`config.mk`:
```
export PLATFORM = asap7
export DESIGN_NAME = io_bridge
export DESIGN_NICKNAME = d
export VERILOG_FILES = /design/src/rtl/io_bridge.sv
export SDC_FILE = /design/constraint.sdc
export NUM_CORES = 1
export LEC_CHECK = 0
export BUFFER_PORTS_ARGS = -buffer_cell BUFx2_ASAP7_75t_R
export CORE_MARGIN = 0.75
export CORE_UTILIZATION = 65
export CORNER = BC
export DETAILED_ROUTE_END_ITERATION = 10
export PLACE_DENSITY = 0.92
export SETUP_SLACK_MARGIN = 40.0
export SYNTH_ARGS = -nofsm -noshare
export SYNTH_HDL_FRONTEND = slang
export SYNTH_SLANG_ARGS = --single-unit
```
`constraint.sdc`:
```
# times in ps, capacitances in fF
create_clock -name clk_in -period 570 [get_ports clk_in]
set_input_delay 114 -clock clk_in [delete_from_list [all_inputs] [get_ports clk_in]]
set_output_delay 114 -clock clk_in [all_outputs]
set_load 10 [all_outputs]
```
`src/rtl/io_bridge.sv`:
```
// io_bridge: memory-mapped I/O slave on the CPU bus (cpu_a[17:16] == 2'b11).
//   0x30000 write : push non-zero byte into the TX FIFO (zero bytes ignored)
//   0x30004 write : push 0x00 terminator and start the program-stop sequence
//   0x30000 read  : UART RX byte (0x00 when none), pulses rx_pop
//   0x30004 read  : snapshot cycle counter, return byte 0; 0x30005..7 bytes 1..3
// Ports:
//   clk_in, rst_in (async, active-high), rdy_in (bus qualifier)
//   cpu_a/cpu_dout/cpu_wr in, cpu_din/io_rd_sel_q/io_buffer_full out
//   tx_data/tx_valid out, tx_ready in (FIFO head toward UART TX)
//   rx_data/rx_valid in, rx_pop out (UART RX consume pulse)
//   tx_overflow (sticky), program_done (stop sequence finished)
// Optional feature macro: IO_CYCLE_COUNTER_EN builds the 32-bit cycle counter
// and its read snapshot; without it 0x30004..0x30007 read as 0x00.
module io_bridge #(
  parameter int unsigned FIFO_DEPTH_LOG2 = 4,
  parameter int unsigned FULL_MARGIN     = 2
) (
  input  logic        clk_in,
  input  logic        rst_in,
  input  logic        rdy_in,
  input  logic [31:0] cpu_a,
  input  logic [7:0]  cpu_dout,
  input  logic        cpu_wr,
  output logic [7:0]  cpu_din,
  output logic        io_rd_sel_q,
  output logic        io_buffer_full,
  output logic [7:0]  tx_data,
  output logic        tx_valid,
  input  logic        tx_ready,
  input  logic [7:0]  rx_data,
  input  logic        rx_valid,
  output logic        rx_pop,
  output logic        tx_overflow,
  output logic        program_done
);

  localparam int unsigned DEPTH       = 1 << FIFO_DEPTH_LOG2;
  localparam int unsigned PW          = FIFO_DEPTH_LOG2;
  localparam int unsigned CW          = FIFO_DEPTH_LOG2 + 1;
  localparam int unsigned FULL_THRESH = DEPTH - FULL_MARGIN;

  typedef enum logic [1:0] {
    ST_RUN      = 2'd0,
    ST_STOPPING = 2'd1,
    ST_DONE     = 2'd2
  } state_t;

  state_t        state_q, state_d;
  logic [PW-1:0] wr_ptr_q, rd_ptr_q;
  logic [CW-1:0] count_q, count_d;
  logic [7:0]    mem_q [DEPTH];
  logic [7:0]    cpu_din_q;
  logic          io_buffer_full_q;
  logic          tx_overflow_q;

  logic          io_acc, wr_en, rd_en;
  logic [2:0]    off;
  logic          fifo_full, pop, push_req, push, ovf;
  logic          wr_tx, wr_stop;
  logic [7:0]    push_data;
  logic [7:0]    rd_data;

  // Upper address bits are not decoded.
  logic unused_addr;
  assign unused_addr = ^{cpu_a[31:18], cpu_a[15:3]};

`ifdef IO_CYCLE_COUNTER_EN
  logic [31:0] cyc_q;
  logic [31:0] snap_q;
`endif

  // Bus decode and FIFO push/pop qualification
  always_comb begin
    io_acc    = rdy_in && (cpu_a[17:16] == 2'b11);
    off       = cpu_a[2:0];
    wr_en     = io_acc && cpu_wr && (state_q == ST_RUN);
    rd_en     = io_acc && !cpu_wr;
    fifo_full = (count_q == CW'(DEPTH));
    pop       = (count_q != '0) && tx_ready;
    wr_tx     = wr_en && (off == 3'd0) && (cpu_dout != 8'h00);
    wr_stop   = wr_en && (off == 3'd4);
    push_req  = wr_tx || wr_stop;
    push_data = wr_stop ? 8'h00 : cpu_dout;
    // A pop in the same cycle frees the slot, so a push into a full FIFO still lands.
    push      = push_req && (!fifo_full || pop);
    ovf       = push_req && fifo_full && !pop;
  end

  // Occupancy next-state; also drives io_buffer_full and the stop handshake
  always_comb begin
    count_d = count_q;
    if (push && !pop) begin
      count_d = count_q + CW'(1);
    end else if (!push && pop) begin
      count_d = count_q - CW'(1);
    end
  end

  // Stop sequence: DONE once the terminator has been taken by the UART
  always_comb begin
    state_d = state_q;
    unique case (state_q)
      ST_RUN:      if (wr_stop) state_d = ST_STOPPING;
      ST_STOPPING: if (count_d == '0) state_d = ST_DONE;
      ST_DONE:     state_d = ST_DONE;
      default:     state_d = ST_RUN;
    endcase
  end

  // Read data mux
  always_comb begin
    rd_data = 8'h00;
    unique case (off)
      3'd0: rd_data = rx_valid ? rx_data : 8'h00;
`ifdef IO_CYCLE_COUNTER_EN
      3'd4: rd_data = cyc_q[7:0];
      3'd5: rd_data = snap_q[15:8];
      3'd6: rd_data = snap_q[23:16];
      3'd7: rd_data = snap_q[31:24];
`endif
      default: rd_data = 8'h00;
    endcase
  end

  // Control/status registers and FSM
  always_ff @(posedge clk_in or posedge rst_in) begin
    if (rst_in) begin
      state_q          <= ST_RUN;
      wr_ptr_q         <= '0;
      rd_ptr_q         <= '0;
      count_q          <= '0;
      cpu_din_q        <= 8'h00;
      io_rd_sel_q      <= 1'b0;
      io_buffer_full_q <= 1'b0;
      tx_overflow_q    <= 1'b0;
    end else begin
      state_q          <= state_d;
      count_q          <= count_d;
      io_rd_sel_q      <= rd_en;
      io_buffer_full_q <= (count_d >= CW'(FULL_THRESH));
      if (push) wr_ptr_q <= wr_ptr_q + PW'(1);
      if (pop)  rd_ptr_q <= rd_ptr_q + PW'(1);
      if (ovf)  tx_overflow_q <= 1'b1;
      if (rd_en) cpu_din_q <= rd_data;
    end
  end

  // FIFO storage; contents are don't-care while the slot is empty
  always_ff @(posedge clk_in) begin
    if (push) mem_q[wr_ptr_q] <= push_data;
  end

`ifdef IO_CYCLE_COUNTER_EN
  // Free-running cycle counter and read snapshot
  always_ff @(posedge clk_in or posedge rst_in) begin
    if (rst_in) begin
      cyc_q  <= 32'd0;
      snap_q <= 32'd0;
    end else begin
      cyc_q <= cyc_q + 32'd1;
      if (rd_en && (off == 3'd4)) snap_q <= cyc_q;
    end
  end
`endif

  // Head byte is masked while empty so the output is defined after reset
  assign tx_valid       = (count_q != '0);
  assign tx_data        = tx_valid ? mem_q[rd_ptr_q] : 8'h00;
  assign rx_pop         = rd_en && (off == 3'd0) && rx_valid;
  assign cpu_din        = cpu_din_q;
  assign io_buffer_full = io_buffer_full_q;
  assign tx_overflow    = tx_overflow_q;
  assign program_done   = (state_q == ST_DONE);

endmodule

```
==> run_results.csv, run 1 <==
group,metric,value,unit
global_routing,first_global_vias,6735,
clock_tree,cts.path.max_buffers,2,
hold_path,min_path_type,"reg -> reg",
floorplan,ioPinCount,76,
critical_path,arrival,332,ps
floorplan,core,170.8,um^2
critical_path,crit_path_end_kind,"primary output",
clock_tree,cts_root_buf,"BUFx4",
logic_synthesis,ys_warn_count,1,
clock_tree,cts_setup_buffers,0,
power_and_ir_drop,power.density,12910,nW/um^2
cells_and_area,syn2layout_area_growth,4.271,%
logic_synthesis,postSynthAreaPerCell,0.1307,um^2
critical_path,crit_slowest_cell,"DFFASRHQNx1",
cells_and_area,drive_gt1_share,34.99,%
timing,final_hold_viol_count,0,
route,drc,0,
logic_synthesis,synthCells,867,
critical_path,regToRegSetupSlack,269,ps
route,drt_iter0_drc,145,
global_routing,gr-total-overflow,0,
timing,setup_viol,0,
critical_path,crit_type,"reg -> out",
placement,hpwlAfterDp,1275,um
placement,port-buffer-count,48,
clock_tree,cts.repair.resized,0,
clock_tree,cts_inserted_buffers,17,
timing,rsz0062_at_grt,"no",
floorplan,initial_core_util,66.36,%
timing,period_needed,446.2,ps
critical_path,worst-path-max-fanout,18,
critical_path,worst-path-buf-inv,2,
floorplan,fp-row-count,48,
timing,min_period_over_period,78.28,%
floorplan,die_area,216.2,um^2
clock_tree,postCtsHoldBufs,0,
logic_synthesis,synth_cell_types,35,
floorplan,chipHeight,14.70,um
cells_and_area,diodes,0,
logic_synthesis,synthTopCellsByArea,"DFFHQNx1 33%, NAND2x1 15%, OA21x2 12%",
power_and_ir_drop,vdd_ir_drop_max,5639,uV
power_and_ir_drop,p_leak,76.57,nW
global_routing,grt_use_total,11.57,%
timing,clock.fmax,2241,MHz
critical_path,startpoint_type,"flop",
placement,gp_routability_congestion,0.5416,
timing,slew_headroom,44.26,%
route,dr.pass1.iters,4,
logic_synthesis,synth.top_cells.by_count,"193 x NAND2x1, 131 x OA21x2, 128 x DFFHQNx1",
critical_path,max_stage_delay,93,ps
route,antenna_left,0,
route,routed_wl,1967,um
placement,placed_cell_area,113.4,um^2
critical_path,required,456,ps
cells_and_area,fin_nets,944,
route,drt-vias-per-instance,7.380,
clock_tree,cts_max_level,4,
global_routing,grt_pass1_wl,3162,um
logic_synthesis,async_flop_share,16.88,%
critical_path,path_delay_family,"buffers and inverters",
timing,fin_setup_tns,0,ps
logic_synthesis,synth_top_area_share,32.94,%
logic_synthesis,ys_seq_elements,154,
route,wl_per_cell,1.969,um
clock_tree,cts.sinks,154,
clock_tree,cts_tree,"built",
timing,tightest_slew,178.4,ps
clock_tree,clk_pin_slew,14,ps
logic_synthesis,synth_area_leader_cell,"DFFHQNx1",
critical_path,crit_chain,"INVx1, OR3x1, AND3x1, OA21x2, BUFx2",
run_status,status,"completed",
cells_and_area,finalInstanceArea,118.2,um^2
logic_synthesis,ys_seq_area_share,41.64,%
global_routing,grt_max_degree,109,
timing,slew_violations,0,
job,maxCapViolations,0,
timing,clock_skew,5.779,ps
logic_synthesis,synth_most_common_cell,"NAND2x1",
logic_synthesis,synth_ff_type,"DFFHQNx1",
clock_tree,insertion_delay,63,ps
logic_synthesis,netlist_area,113.3,um^2
floorplan,dieWidth,14.70,um
route,via_count,7373,
cell families after synthesis:
group                     share of synthesized area (%)
other                                           0.03860
and+or+nand+nor                                   24.64
AOI/OAI and AO/OA                                 21.95
xor gates and xnor gates                          1.415
DFF                                               41.64
buffers and inverters                             10.32
per-layer routing:
metal | track usage, % | wire length, um | part of all wire (%)
M2 | 27.97 | 724 | 37
M3 | 23.27 | 978 | 50
M4 | 2.690 | 221 | 11
M5 | 2.536 | 43 | 2.2
M6 | 0 | 0 | 0
M7 | 0 | 0 | 0
area by class of cell:
class                   instances  area (um^2)
fillers                       836        52.60
clock inverters                13        1.152
well taps                      96        2.799
flip-flops and latches        154        47.18
multi-input cells             548        54.40
tie cells                      26        1.137
inverters                      92        4.053
clock buffers                  19        3.616
repair buffers                 51        3.820
flip-flops by register name (all words and copies together) (netlist names):
| name | flops |
|---|---|
| cpu_din | 8 |
| state_q | 2 |
| mem_q | 128 |
| wr_ptr_q | 4 |
| io_rd_sel_q | 1 |
| count_q | 5 |
| rd_ptr_q | 4 |
| tx_overflow | 1 |
| io_buffer_full | 1 |
stage by stage:
stage | hold slack [ps] | total power [mW] | setup WS (ps) | std cells | utilization [%]
3_5_place_dp | 39.07 | 1.174 | 193.1 | 967 | 66.40
5_1_grt | 41.34 | 1.562 | 117.9 | 999 | 69.19
2_1_floorplan | 35.92 | 1.112 | 250.9 | 892 | -
3_3_place_gp | 37.68 | 1.168 | 194.2 | 967 | 66.40
6_report | 39.34 | 1.525 | 123.8 | 999 | 69.19
4_1_cts | 39.79 | 1.523 | 127.7 | 999 | 69.19
path summary, 6_finish.rpt:
kind,depth (start not counted),startpoint,endpoint
worst max-delay path,5,rd_ptr_q[2],tx_data[1]
worst min-delay path,1,tx_overflow,tx_overflow
min in group asynchronous,2,rst_in,cpu_din[7]
worst max register to register,6,count_q[0],mem_q[6][5]
worst min register to register,1,tx_overflow,tx_overflow
max in group asynchronous,2,rst_in,count_q[1]
where the power goes:
group | total (mW) | switching, mW | internal (mW) | leakage (nW)
logic | 0.624 | 0.331 | 0.292 | 53.5
registers | 0.540 | 0.0664 | 0.473 | 18.8
clock network | 0.362 | 0.172 | 0.190 | 4.27
worst register-to-register path, stage by stage, from the launching register on:
cell and delay [ps]:
DFFASRHQNx1 61, AND4x1 29, AND2x2 19, OR3x1 53, OR5x1 85, NAND2x1 26
OA21x2 18
layout by cell type (no fill, tap or decap), types with 2 or more instances in the layout:
cell         netlist  layout
INVx2              2       2
OR4x2              2       2
AO21x1            11      11
OA21x2           131     131
DFFHQNx1         128     128
DFFASRHQNx1       26      26
INVx4              0       6
OAI21x1            6       6
NAND2x1          193     193
OR3x1             38      38
OR2x2              6       6
BUFx2             36      49
OR4x1              7       7
TIEHIx1            1      26
OR5x1              9       9
AND2x2            13      13
BUFx10             0      16
OA211x2           65      65
AND5x1             2       2
XNOR2x2           10      10
AND3x1            17      17
OA31x2             2       2
AND4x1             5       5
NOR2x1            14      14
INVx3              0       3
INVx5              0       4
BUFx3             14       2
AO22x1             9       9
NAND3x1            2       2
INVx1             90      90
Power figures use the tool's default switching activity.
==> inputs of run 2 (changes only) <==
- CORE_UTILIZATION: 65 -> 60
- PLACE_DENSITY: 0.92 -> 0.86
- clock period: 570 -> 412 ps (I/O delays scaled with it)
==> run 2 against run 1 <==
Combinational power increased by 41%; power increased by 43%; routed wire length decreased by 2.8%; clock power increased by 58%; design area increased by 1.0%; register-to-register slack got worse by 160 ps; die area increased by 7.5%; final cell count increased by 0.30%.
==> run_results.csv, run 2 (synthesized netlist as in run 1, its figures left out) <==
group,metric,value,unit
timing,period_needed,390.0,ps
placement,dp_slack,66.24,ps
timing,clock_skew,4.159,ps
hold_path,worstHoldStart,"rx_data[4]",
critical_path,crit_type,"reg -> out",
timing,slew_violations,0,
placement,hpwlAfterDp,1242,um
global_routing,gr-total-overflow,0,
critical_path,startpoint_type,"flop",
timing,clock.fmax,2564,MHz
critical_path,max_stage_delay,52,ps
cells_and_area,largest_register,"mem_q",
global_routing,grt_pass1_wl,3116,um
cells_and_area,fin_nets,945,
clock_tree,cts_max_level,4,
route,via_count,7347,
timing,min_period_over_period,94.66,%
timing,timing.final.ws_setup,22.00,ps
timing,tightest_slew,162.9,ps
critical_path,path_delay_family,"simple AND/OR/NAND/NOR gates",
global_routing,first_global_vias,6656,
clock_tree,cts_setup_buffers,0,
clock_tree,insertion_delay,63,ps
route,drc,0,
cells_and_area,multi_input_area,54.40,um^2
timing,setup_viol,0,
timing,rsz0062_at_grt,"yes",
critical_path,r2r-start,"count_q[0]",
critical_path,crit_path_end_kind,"primary output",
power_and_ir_drop,vdd_ir_drop_max,6710,uV
global_routing,grt_use_total,10.47,%
cells_and_area,largest_reg_flops,128,
route,drt-vias-per-instance,7.332,
clock_tree,postCtsHoldBufs,0,
power_and_ir_drop,power.density,18310,nW/um^2
critical_path,crit_start,"rd_ptr_q[1]",
run_status,status,"completed",
cells_and_area,final-seq-area,47.18,um^2
cells_and_area,syn2layout_area_growth,5.313,%
floorplan,initial_core_util,61.20,%
route,antenna_left,0,
clock_tree,cts_root_buf,"BUFx4",
critical_path,crit_chain,"BUFx16f, NAND2x1, OA211x2, OR3x1, AND3x1, OA21x2, BUFx2",
cells_and_area,final_common_cell,"NAND2x1",
cells_and_area,final_util,64.45,%
power_and_ir_drop,p_leak,77.74,nW
critical_path,arrival,308,ps
job,maxCapViolations,0,
clock_tree,cts.path.max_buffers,2,
floorplan,fp-row-count,50,
placement,gp_routability_congestion,0.5364,
timing,final_hold_viol_count,0,
critical_path,required,330,ps
clock_tree,clk_pin_slew,13,ps
floorplan,core,185.2,um^2
route,wl_per_cell,1.908,um
critical_path,worst-path-buf-inv,2,
timing,slew_headroom,49.09,%
cells_and_area,final_cell_mix,"193 x NAND2x1, 131 x OA21x2, 128 x DFFHQNx1",
route,wl_m4,198,um
global_routing,grt_max_degree,97,
route,drt_iter0_drc,191,
clock_tree,cts_tree,"built",
floorplan,chipHeight,15.24,um
cells_and_area,n_fill_cell,918,
cells_and_area,diodes,0,
critical_path,worst-path-max-fanout,96,
floorplan,ioPinCount,76,
route,wl_m2,746,um
floorplan,die_area,232.3,um^2
placement,port-buffer-count,48,
clock_tree,cts.sinks,154,
hold_path,min_path_type,"in -> reg",
cells_and_area,drive_gt1_share,35.03,%
timing,fin_setup_tns,0,ps
route,dr_wl_m3,922,um
floorplan,dieWidth,15.24,um
clock_tree,cts_inserted_buffers,17,
route,routed_wl,1912,um
critical_path,crit_slowest_cell,"DFFASRHQNx1",
route,dr.pass1.iters,3,
-- run 2: changes by cell type in the layout (fill, tap and decap cells not counted), moves of 2 or more --
cell / before / now
BUFx4f: 0 / 5
INVx5: 4 / 0
BUFx12: 0 / 2
INVx4: 6 / 0
INVx2: 2 / 4
BUFx24: 0 / 2
-- run 2: metal layers --
metal	GRT usage (%)	part of all wire, %
M7	0	0
M6	0	0
M5	2.282	2.4
M4	3.086	10
M2	24.69	39
M3	21.02	48
-- run 2: final cells by class --
cell class                      instances  share of cell area (%)
Inverter                               92                   3.409
Tap cell                              100                   2.444
Tie cell                               26                  0.9530
Timing Repair Buffer                   52                   3.445
Clock buffer                           26                   4.398
Multi-Input combinational cell        548                   45.58
Sequential cell                       154                   39.54
Clock inverter                          4                  0.2321
-- run 2: power by group --
group | switching, mW | internal [mW]
Sequential | 0.0809 | 0.656
Combinational | 0.469 | 0.408
Clock | 0.215 | 0.357
Total | 0.765 | 1.42
-- run 2: through the flow --
step	hold WS, ps	power [mW]	std cells	area (um^2)
6_report	30.32	2.186	1002	119.3
5_1_grt	28.39	2.240	1002	119.3
4_1_cts	30.64	2.176	1002	119.1
3_5_place_dp	37.90	1.623	972	113.6
3_3_place_gp	38.10	1.615	972	113.6
2_1_floorplan	35.92	1.538	892	114.4
-- run 2: timing repair --
| action | in CTS | in global routing |
|---|---|---|
| gates cloned | 0 | 0 |
| setup endpoints to repair | 8 | 8 |
| pin swaps | 0 | 17 |
| gates resized for setup | 1 | 6 |
-- run 2: worst paths after layout --
kind	to	slack, ps	depth (start not counted)
worst max-delay path	tx_data[6]	22	7
worst min-delay path	cpu_din[4]	30	2
worst max register to register	mem_q[6][5]	108	6
worst min register to register	tx_overflow	39	1
max in group asynchronous	io_rd_sel_q	324	2
min in group asynchronous	cpu_din[4]	59	2
-- run 2: worst register-to-register path: stages, from the launching register on --
cell         delay [ps]
DFFASRHQNx1          61
AND4x1               29
AND2x2               20
OR3x1                55
OR5x1                87
NAND2x1              25
OA21x2               18
==> inputs of run 3 (changes only) <==
- HOLD_SLACK_MARGIN: unset -> 3.0
- RECOVER_POWER: unset -> 50
- clock period: 412 -> 360 ps (I/O delays scaled with it)
==> run 3 against run 2 <==
Power grew 20%; worst hold slack lost 9.8 ps; routed wire length grew 3.3%; first-iteration DRC count grew 25%.
==> run_results.csv, run 3 (synthesized netlist as in run 1, its figures left out) <==
group,metric,value,unit
power_and_ir_drop,p_clk_share,25.9,%
critical_path,required,288,ps
floorplan,chipHeight,15.24,um
clock_tree,cts.sinks,154,
timing,clock_skew,4.101,ps
power_and_ir_drop,p_seq_share,32.0,%
power_and_ir_drop,power_switching_share,35.34,%
timing,min_period_over_period,93.54,%
timing,clock.fmax,2969,MHz
critical_path,worst-path-max-fanout,22,
clock_tree,cts_inserted_buffers,17,
cells_and_area,largest_reg_flops,128,
global_routing,grt_pass1_wl,3155,um
route,routed_wl,1975,um
cells_and_area,diodes,0,
hold_path,min_path_type,"in -> reg",
floorplan,die_area,232.3,um^2
power_and_ir_drop,p_int,1.699,mW
floorplan,fp-row-count,50,
floorplan,initial_core_util,61.20,%
clock_tree,cts_root_buf,"BUFx4",
timing,slew_violations,0,
route,dr.pass1.iters,4,
global_routing,grt_max_degree,36,
clock_tree,cts_max_level,4,
cells_and_area,syn2layout_area_growth,8.003,%
cells_and_area,final_cell_mix,"193 x NAND2x1, 131 x OA21x2, 128 x DFFHQNx1",
cells_and_area,largest_register,"mem_q",
critical_path,startpoint_type,"flop",
timing,final_hold_viol_count,0,
route,drt_iter0_drc,238,
hold_path,holdPathStages,2,
route,drc,0,
power_and_ir_drop,power.density,21470,nW/um^2
timing,period_needed,336.8,ps
cells_and_area,drive_gt1_share,36.43,%
timing,tightest_slew,156.2,ps
power_and_ir_drop,p_leak,81.32,nW
timing,slew_headroom,51.18,%
clock_tree,clk_pin_slew,12,ps
critical_path,crit_type,"reg -> out",
run_status,status,"completed",
critical_path,arrival,265,ps
power_and_ir_drop,vdd_ir_drop_max,7337,uV
route,drt-vias-per-instance,7.275,
clock_tree,cts.path.max_buffers,2,
timing,rsz0062_at_grt,"yes",
cells_and_area,final_common_cell,"NAND2x1",
cells_and_area,fin_cells,1025,
floorplan,ioPinCount,76,
clock_tree,insertion_delay,62,ps
placement,gp_routability_congestion,0.5328,
power_and_ir_drop,switching_power,0.9286,mW
global_routing,grt_use_total,10.63,%
power_and_ir_drop,combPwrFrac,42.2,%
critical_path,r2r.worst_path.cells,7,
floorplan,core,185.2,um^2
route,antenna_left,0,
floorplan,dieWidth,15.24,um
route,via_count,7457,
route,wl_per_cell,1.927,um
critical_path,crit_path_end_kind,"primary output",
cells_and_area,fin_nets,966,
placement,hpwlAfterDp,1263,um
timing,whs,20.53,ps
global_routing,gr-total-overflow,0,
global_routing,first_global_vias,6723,
placement,dp.cells,989,
timing,setup_viol,0,
timing,fin_setup_tns,0,ps
job,maxCapViolations,0,
placement,port-buffer-count,48,
clock_tree,cts_tree,"built",
run 3: area by class of cell:
| cell class | instances | area, um^2 |
|---|---|---|
| multi-input combinational | 548 | 54.40 |
| timing repair buffer | 73 | 6.896 |
| inverter | 92 | 4.039 |
| clock inverter | 9 | 0.8748 |
| clock buffer | 23 | 4.943 |
| fill | 909 | 62.78 |
| tie | 26 | 1.137 |
| sequential | 154 | 47.18 |
| tap | 100 | 2.916 |
run 3: path summary, 6_finish.rpt:
path / start / to / slack (ps)
worst max-delay path: rd_ptr_q[1] / tx_data[6] / 23
worst min-delay path: rx_data[4] / cpu_din[4] / 21
worst max register to register: count_q[0] / mem_q[7][7] / 74
worst min register to register: tx_overflow / tx_overflow / 37
max in group asynchronous: rst_in / count_q[0] / 284
min in group asynchronous: rst_in / cpu_din[0] / 47
run 3: power by group through the flow:
| stage | Combinational (mW) | Sequential, mW | Clock [mW] |
|---|---|---|---|
| floorplan | 0.937 | 0.823 | 0 |
| global placement | 0.999 | 0.866 | 0 |
| finish | 1.11 | 0.840 | 0.679 |
| global route | 1.14 | 0.845 | 0.702 |
| CTS | 1.05 | 0.839 | 0.681 |
| detailed placement | 1.00 | 0.866 | 0 |
run 3: critical path: stages (launching register included):
cell and delay (ps):
DFFASRHQNx1 46, BUFx6f 21, BUFx12f 17, NAND2x1 7, OA211x2 26, OR3x1 23, AND3x1 17, OA21x2 19
BUFx6f 16
run 3: what timing repair did:
action | in CTS | in global routing
endpoints found under the setup margin | 8 | 8
endpoints found under the hold margin | 0 | 0
gates cloned | 0 | 2
pin swaps | 0 | 1
hold buffers | 0 | 0
setup buffers | 1 | 1
gates resized for setup | 15 | 18
run 3: metrics by stage:
stage	worst slack (ps)	total power, mW	cell area (um^2)	util [%]
finish	23.24	2.628	122.4	66.09
floorplan	86.24	1.760	114.4	-
global placement	51.78	1.864	115.2	62.21
global route	16.44	2.691	122.4	66.09
detailed placement	49.20	1.871	115.2	62.21
CTS	24.96	2.568	121.6	65.65
run 3: metal layers:
layer | GRT usage, % | routed length [um]
M4 | 2.500 | 176
M2 | 25.10 | 768
M6 | 0 | 0
M7 | 0 | 0
M3 | 21.58 | 985
M5 | 2.606 | 46
